$ cat config.mk
export PLATFORM = asap7
export DESIGN_NAME = regfile_alu_pipe
export DESIGN_NICKNAME = d
export VERILOG_FILES = /design/src/rtl/regfile_alu_pipe.sv
export SDC_FILE = /design/constraint.sdc
export NUM_CORES = 1
export LEC_CHECK = 0
export BUFFER_PORTS_ARGS = -buffer_cell BUFx4_ASAP7_75t_R
export CORE_ASPECT_RATIO = 0.8
export CORE_UTILIZATION = 40
export CORNER = TC
export DETAILED_ROUTE_END_ITERATION = 6
export HOLD_SLACK_MARGIN = 10.0
export RECOVER_POWER = 50
export REMOVE_ABC_BUFFERS = 1
export SYNTH_ARGS = -nofsm -noshare
export SYNTH_HDL_FRONTEND = slang
export SYNTH_SLANG_ARGS = --single-unit
$ cat constraint.sdc
# times in ps, capacitances in fF
create_clock -name Clk -period 610 [get_ports Clk]
set_clock_uncertainty 10 [all_clocks]
set_input_delay 30.5 -clock Clk [delete_from_list [all_inputs] [get_ports Clk]]
set_output_delay 30.5 -clock Clk [all_outputs]
set_load 2 [all_outputs]
$ cat src/rtl/regfile_alu_pipe.sv
// regfile_alu_pipe
// Two-stage register-file / ALU execute datapath.
//   Stage 1 captures the opcode, destination and both operands at the issue
//   edge. Stage 2 evaluates the ALU combinationally from the captured operands
//   and commits the register write, flags and AluOutput at the next edge.
//   Operand reads at issue are forwarded from the stage-2 result when stage 2
//   is writing the same register, so dependent ops need no bubble.
// Ports:
//   Clk          rising-edge clock
//   Rst          asynchronous active-low reset
//   In_valid     operation present this cycle
//   OpCode       5-bit operation select
//   RdestRegLoc  destination / first operand register
//   RsrcRegLoc   source register (second operand when Imm_s = 0)
//   Imm_s        1 = second operand is Imm
//   Imm          immediate operand, already extended
//   DbgAddr      debug read address
//   Out_valid    AluOutput/Flags reflect an op completed at the last edge
//   AluOutput    registered result of the last completed op
//   Flags        registered {C, L, F, Z, N}
//   DbgData      combinational architectural register[DbgAddr]
module regfile_alu_pipe #(
  parameter  int WIDTH = 16,
  parameter  int NREGS = 16,
  localparam int AW    = $clog2(NREGS)
) (
  input  logic             Clk,
  input  logic             Rst,
  input  logic             In_valid,
  input  logic [4:0]       OpCode,
  input  logic [AW-1:0]    RdestRegLoc,
  input  logic [AW-1:0]    RsrcRegLoc,
  input  logic             Imm_s,
  input  logic [WIDTH-1:0] Imm,
  input  logic [AW-1:0]    DbgAddr,
  output logic             Out_valid,
  output logic [WIDTH-1:0] AluOutput,
  output logic [4:0]       Flags,
  output logic [WIDTH-1:0] DbgData
);

  localparam int SHW = $clog2(WIDTH);
  localparam int MSB = WIDTH - 1;

  localparam logic [4:0] OP_MOV = 5'b00000;
  localparam logic [4:0] OP_ADD = 5'b00001;
  localparam logic [4:0] OP_SUB = 5'b00010;
  localparam logic [4:0] OP_CMP = 5'b00011;
  localparam logic [4:0] OP_AND = 5'b00100;
  localparam logic [4:0] OP_OR  = 5'b00101;
  localparam logic [4:0] OP_XOR = 5'b00110;
  localparam logic [4:0] OP_LSH = 5'b00111;
  localparam logic [4:0] OP_RSH = 5'b01000;

  // Flag bit positions within {C, L, F, Z, N}
  localparam int FC = 4;
  localparam int FL = 3;
  localparam int FF = 2;
  localparam int FZ = 1;
  localparam int FN = 0;

  logic [WIDTH-1:0] regs_q [NREGS];

  logic             s1_valid_q;
  logic [4:0]       s1_op_q;
  logic [AW-1:0]    s1_dest_q;
  logic [WIDTH-1:0] s1_a_q;
  logic [WIDTH-1:0] s1_b_q;

  logic             out_valid_q;
  logic [WIDTH-1:0] alu_out_q;
  logic [4:0]       flags_q;

  logic [WIDTH-1:0] alu_res_d;
  logic [4:0]       flags_d;
  logic             alu_wr;
  logic             zn_upd;
  logic [WIDTH:0]   sum;
  logic [WIDTH:0]   diff;
  logic             wr_en;

  logic [WIDTH-1:0] op_a_d;
  logic [WIDTH-1:0] op_b_reg;
  logic [WIDTH-1:0] op_b_d;

  // Stage 2: ALU on captured operands
  always_comb begin
    alu_res_d = s1_a_q;
    flags_d   = flags_q;
    alu_wr    = 1'b0;
    zn_upd    = 1'b0;
    sum       = {1'b0, s1_a_q} + {1'b0, s1_b_q};
    diff      = {1'b0, s1_a_q} - {1'b0, s1_b_q};
    case (s1_op_q)
      OP_MOV: begin
        alu_res_d = s1_b_q;
        alu_wr    = 1'b1;
      end
      OP_ADD: begin
        alu_res_d   = sum[WIDTH-1:0];
        alu_wr      = 1'b1;
        zn_upd      = 1'b1;
        flags_d[FC] = sum[WIDTH];
        flags_d[FF] = (s1_a_q[MSB] == s1_b_q[MSB]) && (sum[MSB] != s1_a_q[MSB]);
      end
      OP_SUB: begin
        alu_res_d   = diff[WIDTH-1:0];
        alu_wr      = 1'b1;
        zn_upd      = 1'b1;
        // The extra top bit of the WIDTH+1 difference is the borrow.
        flags_d[FC] = diff[WIDTH];
        flags_d[FF] = (s1_a_q[MSB] != s1_b_q[MSB]) && (diff[MSB] != s1_a_q[MSB]);
      end
      OP_CMP: begin
        flags_d[FL] = s1_a_q < s1_b_q;
        flags_d[FN] = $signed(s1_a_q) < $signed(s1_b_q);
        flags_d[FZ] = s1_a_q == s1_b_q;
      end
      OP_AND: begin
        alu_res_d = s1_a_q & s1_b_q;
        alu_wr    = 1'b1;
        zn_upd    = 1'b1;
      end
      OP_OR: begin
        alu_res_d = s1_a_q | s1_b_q;
        alu_wr    = 1'b1;
        zn_upd    = 1'b1;
      end
      OP_XOR: begin
        alu_res_d = s1_a_q ^ s1_b_q;
        alu_wr    = 1'b1;
        zn_upd    = 1'b1;
      end
      OP_LSH: begin
        alu_res_d = s1_a_q << s1_b_q[SHW-1:0];
        alu_wr    = 1'b1;
        zn_upd    = 1'b1;
      end
      OP_RSH: begin
        alu_res_d = s1_a_q >> s1_b_q[SHW-1:0];
        alu_wr    = 1'b1;
        zn_upd    = 1'b1;
      end
      default: ;
    endcase
    if (zn_upd) begin
      flags_d[FZ] = (alu_res_d == '0);
      flags_d[FN] = alu_res_d[MSB];
    end
  end

  assign wr_en = s1_valid_q && alu_wr;

  // Operand read with bypass from the stage-2 result being written this edge.
  always_comb begin
    op_a_d   = (wr_en && (s1_dest_q == RdestRegLoc)) ? alu_res_d : regs_q[RdestRegLoc];
    op_b_reg = (wr_en && (s1_dest_q == RsrcRegLoc))  ? alu_res_d : regs_q[RsrcRegLoc];
    op_b_d   = Imm_s ? Imm : op_b_reg;
  end

  always_ff @(posedge Clk or negedge Rst) begin
    if (!Rst) begin
      s1_valid_q <= 1'b0;
      s1_op_q    <= '0;
      s1_dest_q  <= '0;
      s1_a_q     <= '0;
      s1_b_q     <= '0;
    end else begin
      s1_valid_q <= In_valid;
      if (In_valid) begin
        s1_op_q   <= OpCode;
        s1_dest_q <= RdestRegLoc;
        s1_a_q    <= op_a_d;
        s1_b_q    <= op_b_d;
      end
    end
  end

  always_ff @(posedge Clk or negedge Rst) begin
    if (!Rst) begin
      out_valid_q <= 1'b0;
      alu_out_q   <= '0;
      flags_q     <= '0;
    end else begin
      out_valid_q <= s1_valid_q;
      if (s1_valid_q) begin
        alu_out_q <= alu_res_d;
        flags_q   <= flags_d;
      end
    end
  end

  always_ff @(posedge Clk or negedge Rst) begin
    if (!Rst) begin
      for (int i = 0; i < NREGS; i++) regs_q[i] <= '0;
    end else if (wr_en) begin
      regs_q[s1_dest_q] <= alu_res_d;
    end
  end

  assign Out_valid = out_valid_q;
  assign AluOutput = alu_out_q;
  assign Flags     = flags_q;
  assign DbgData   = regs_q[DbgAddr];

endmodule

### Word-level counts from Yosys, hierarchy flattened

Cells that the tools add are included.

| storage, ports and cells | value |
|---|---|
| register bits | 320 |
| latch bits | 0 |
| memory bits (writable) | 0 |
| bits in read-only memories | 0 |
| bits of input ports | 37 |
| output and inout port bits | 38 |
| word-level logic and storage cells | 96 |
| memories | 0 |

| cells by class | value |
|---|---|
| add/sub/neg operators | 2 |
| $mul | 0 |
| div/mod/pow operators | 0 |
| $lt $le $gt $ge | 7 |
| equal/unequal tests | 15 |
| shift operators | 2 |
| muxes and demuxes | 22 |
| bitwise gates (word level) | 7 |
| reductions and logical operators | 15 |

Operators with widths:

| operator | count |
|---|---|
| bitwise mux 256 bit | 1 |
| binary-select mux 16 bit (select 4 bit) | 3 |
| 2-to-1 mux 16 bit | 10 |
| one-hot mux 16 bit (8 select lines) | 1 |
| demux 16 bit (select 4 bit) | 1 |
| < comparator 16 bit | 2 |
| equality test 5 x 3 -> 1 bit (second input constant) | 4 |
| >= comparator 5 bit (second input constant) | 4 |
| inverter 4 -> 5 bit | 4 |
| adder 16 x 16 -> 17 bit | 1 |
| subtractor 16 x 16 -> 17 bit | 1 |
| bitwise AND 16 bit | 1 |
| equality test 16 bit | 1 |
| zero test 16 bit | 1 |
| OR 16 bit | 1 |
| << shifter 16 x 4 -> 16 bit | 1 |
| >> shifter 16 x 4 -> 16 bit | 1 |
| XOR 16 bit | 1 |
| equality test 5 x 2 -> 1 bit (second input constant) | 2 |
| equality test 4 bit | 2 |
| OR reduction 8 bit | 1 |
| OR reduction 7 bit | 1 |
| logical AND 1 bit | 6 |
| AND reduction 2 bit | 3 |
| other kinds (10) | 16 |

### Longest topological paths before layout

| logic depth | value |
|---|---|
| word-level depth | 7 |
| mapped depth | 19 |
| depth with buffers taken out | 16 |

### Worst setup path after synthesis

OpenSTA, ideal clock, no wires.

| timing path | value |
|---|---|
| path kind | reg-to-reg |
| from | register s1_a_q[1] |
| to | register flags_q[1], in the netlist Flags[1] |
| setup time | 19.0 ps |
| arrival | 582.5 ps |
| data required time | 581.0 ps |
| setup slack | -1.5 ps |
| stages on the path, launching flop included | 19 |
| path buffers | 2 |
| cells stage by stage | DFFASRHQNx1 > BUFx2 > INVx1 > NAND2x1 > AOI221x1 > AO21x1 > AOI221x1 > MAJx2 > MAJx2 > FAx1 > AO32x1 > INVx1 > OA21x2 > AND3x1 > OAI21x1 > BUFx2 > NOR2x1 > AND5x1 > AO31x2 |

| between the ends | value |
|---|---|
| longest elaborated chain between the ends | 4 |
| elaborated cells between the ends (all ways) | 12 |
| those cells by class | add/sub: 2; eq/ne: 1; shift: 2; mux: 3; bitwise: 3; reduce/logical: 1 |

Ends and longest elaborated chain:

| item | line | text |
|---|---|---|
| from (decl) | 67 | `logic [WIDTH-1:0] s1_a_q;` |
| from (signal assigned) | 173 | `s1_a_q <= op_a_d;` |
| subtractor 16 x 16 -> 17 bit, or another cell as far along | 93 | `diff = {1'b0, s1_a_q} - {1'b0, s1_b_q};` |
| one-hot mux 16 bit (8 select lines) | 94 | `case (s1_op_q)` |
| zero test 16 bit | 147 | `flags_d[FZ] = (alu_res_d == '0);` |
| 2-to-1 mux 2 bit (*) | 146 | `if (zn_upd) begin` |
| to (signal assigned) | 188 | `flags_q <= flags_d;` |
| to (decl) | 72 | `logic [4:0] flags_q;` |

Every way passes the cells marked *; elsewhere a longest branch is shown, timed or not. The select of a mux whose other input is x is not followed.
A chain may end at the register's enable or synchronous reset.

### Final worst setup path

| timing path | value |
|---|---|
| from | register s1_b_q[1] |
| to | register s1_b_q[8] |

| between the ends | value |
|---|---|
| longest elaborated chain between the ends | 4 |
| elaborated cells between the ends (all ways) | 7 |
| those cells by class | add/sub: 2; shift: 2; mux: 3 |

Ends and longest elaborated chain:

| item | line | text |
|---|---|---|
| from (decl) | 68 | `logic [WIDTH-1:0] s1_b_q;` |
| from (signal assigned) | 174 | `s1_b_q <= op_b_d;` |
| subtractor 16 x 16 -> 17 bit, or another cell as far along | 93 |  |
| one-hot mux 16 bit (8 select lines) (*) | 94 |  |
| 2-to-1 mux 16 bit (*) | 157 | `op_b_reg = (wr_en && (s1_dest_q == RsrcRegLoc)) ? alu_res_d : regs_q[RsrcRegLoc];` |
| 2-to-1 mux 16 bit (*) | 158 | `op_b_d = Imm_s ? Imm : op_b_reg;` |

Every way passes the cells marked *; elsewhere a longest branch is shown, timed or not.

==> key figures <==
Synth
  – Synth area leader: DFFASRHQNx1
  – Mapped cell area: 395.7 sq um
  – Synth cell count leaders: NAND2x1 (533), OA211x2 (457), DFFASRHQNx1 (320), BUFx2 (319), OA21x2 (300)
  – Sequential-to-total area share from yosys stat: 30.65%
  – Top_reg_cell synth: DFFASRHQNx1
  – Yosys warns: 1
  – Yosys reg bits: 320
  – Area contributors post-synth: DFFASRHQNx1 (31%), OA211x2 (13%), NAND2x1 (12%)
  – Most frequent cell after synthesis: NAND2x1
  – Post-Syn Instances: 3269
  – Syn avg cell area: 0.1211 sq um
  – Top-area cell type share of the netlist area: 30.65%
  – Async S/R FF share, synth: 100.0%
  – Netlist cell types: 44

Placed design
  – IO Port Bufs: 74
  – Dpl hpwl: 8524 microns
  – Dpl ws: 30.68 ps
  – Placed Cells: 3732
  – Routability cong.: 0.6034

Outcome
  – Failing checks: max-capacitance violations, max-slew violations
  – Status: finished, violations left

Hold path
  – Hold crit path type: in2reg

Setup path
  – Critical Path RT: 676 ps
  – Worst Setup End Kind: flip-flop
  – Crit start category: flip-flop
  – Worst Path Arrival: 659 ps
  – Crit-path max FO: 48
  – Type of the worst setup path: reg2reg

Pwr
  – Int Pwr: 2053 uW
  – P_sw: 1281 uW
  – Switching share of power: 38.42%
  – Seq pwr share: 34.6%
  – Comb power frac: 50.0%
  – VDD IR max: 2.937 mV
  – Clock power share: 15.4%
  – Pleak: 0.2976 uW
  – Pwr per Cell Area: 7810 nW/um^2

Final layout
  – Area of the multi-input gates: 239.2 sq um
  – Fillers: 5257
  – Ant. Diodes: 0
  – Area growth, synth to finish: 7.869%
  – Util after Layout: 43.73%
  – Register area: 121.3 sq um
  – Number of non-filler instances in the completed layout: 3833
  – Share of cells above drive strength 1: 34.71%
  – Nets: 3602

Floorplanning
  – I/O Pins: 75
  – Die area: 1120 sq um
  – Row cnt: 103
  – Die Y: 30.13 microns
  – Core area: 976.1 sq um
  – Die extent in x: 37.17 microns
  – Initial Util: 40.54%

Global routing
  – First-pass GRT wire length: 18590 microns
  – Pin count of the biggest net entering global routing: 138
  – Congestion Overflow GR: 0
  – Total track usage: 13.58%
  – Vias in the first global route: 28.20k

Flow run
  – MaxCap Viol Count: 1

Detailed routing
  – Antenna Nets Post-Route: 0
  – M4 routed WL: 1878 microns
  – DRC: 0
  – DRT Pass-1 Iters: 4
  – DR WL M3: 6230 microns
  – Per-cell routed wire length: 3.443 microns
  – Vias per cell: 9.124
  – Post-Route WL: 13200 microns
  – Via count: 34.97k
  – Routed length on M2: 4903 microns
  – DR iter-0 viols: 1117

STA
  – Worst-Margin Slew: 652.3 ps
  – Post-route minimum period: 592.7 ps
  – Finish-stage setup viols: 0
  – Final Hold Fails: 0
  – Rel. slew slack: -103.9%
  – Tcrit/Tclk final: 97.17%
  – Slew Viols, Final: 398
  – Setup ws final: 17.28 ps
  – RSZ-0062 raised after global routing: false
  – Max Fclk: 1687 MHz

Clocking
  – Clk slew on worst S/H paths: 17 ps
  – CTS H-tree depth: 1
  – Deepest clock path buffer count: 3
  – # clock sinks: 320
  – Clk root buf: BUFx8
  – CTS tree: done
  – Post-CTS Setup Bufs: 0
  – Cts hold-fix bufs: 63
  – TritonCTS Buffers: 21
  – Latest clock arrival within the worst-skew pair: 98 ps
-- per-stage QoR --
stage | cell area, sq um | total power, uW | hold slack [ps] | TNS [ps]
global route | 426.9 | 3436 | 11.27 | 0
floorplan | 385.2 | 2452 | -0.6627 | -16238
CTS | 427.3 | 3315 | 11.42 | 0
finish | 426.9 | 3334 | 16.06 | 0
detailed placement | 414.1 | 2797 | 28.90 | 0
global placement | 414.1 | 2790 | 29.62 | 0
-- placed cells by master, fill, tap and decap left out, types with 121 or more instances in the layout --
master,instances
DFFASRHQNx1,320
AO21x1,287
OR3x1,237
OA21x2,300
OA211x2,457
AND3x1,121
TIEHIx1,320
NAND2x1,533
BUFx3,126
INVx1,241
-- per-layer routing --
metal  vias up  part of all wire (%)  global-route usage (%)
M1       11810                     -                       -
M2       19990                    37                   34.27
M3        3003                    47                   27.09
M4         169                    14                   3.575
M5           6                   1.3                   1.189
M6           2                 0.038                       0
M7           -                 0.023                       0
-- worst max-delay path, stage by stage (launching register included) --
cell,delay [ps]
DFFASRHQNx1,72
INVx2,14
BUFx3,57
FAx1,58
MAJx2,44
OA221x2,37
OR3x1,29
AO22x1,41
XNOR2x2,39
OA21x2,22
AOI221x1,18
AOI21x1,30
BUFx6f,29
OAI21x1,14
AOI221x1,19
BUFx2,28
-- sequential cells by signal, summed over array words and instances, names as in the netlist --
register	cells
regs_q	256
AluOutput	16
s1_a_q	16
s1_b_q	16
Flags	5
s1_op_q	5
s1_dest_q	4
Out_valid	1
s1_valid_q	1
-- cells by family after synthesis --
group / synth area share (%)
xor gates and xnor gates: 1.301
other: 0.01105
and+or+nand+nor: 24.92
DFF: 30.65
adders and majority gates: 0.7368
AOI/OAI and AO/OA: 33.47
buffers and inverters: 8.905
-- power groups by stage --
stage	clock, uW	sequential, uW	combinational [uW]
finish	515	1150	1670
global route	536	1170	1730
CTS	516	1150	1650
detailed placement	0	1160	1630
global placement	0	1160	1630
floorplan	0	1160	1290
-- path summary, 6_finish.rpt --
kind,from,endpoint,cells after the start,slack (ps)
worst min-delay path,Imm[9],s1_b_q[9],5,16
worst max-delay path,s1_b_q[1],s1_b_q[8],15,17
worst max register to register,s1_b_q[1],s1_b_q[8],15,17
max in group asynchronous,Rst,regs_q[239],6,286
worst min register to register,regs_q[188],regs_q[188],1,47
min in group asynchronous,Rst,regs_q[227],6,31
-- final cells by class --
cell class	instances	area share (%)
clock buffers	31	1.810
clock inverters	6	0.1981
inverters	245	2.524
multi-input cells	2373	56.02
flip-flops and latches	320	28.42
well taps	258	1.762
tie cells	320	3.279
repair buffers	280	5.987
Note: power is estimated with default switching activity, not from simulation.
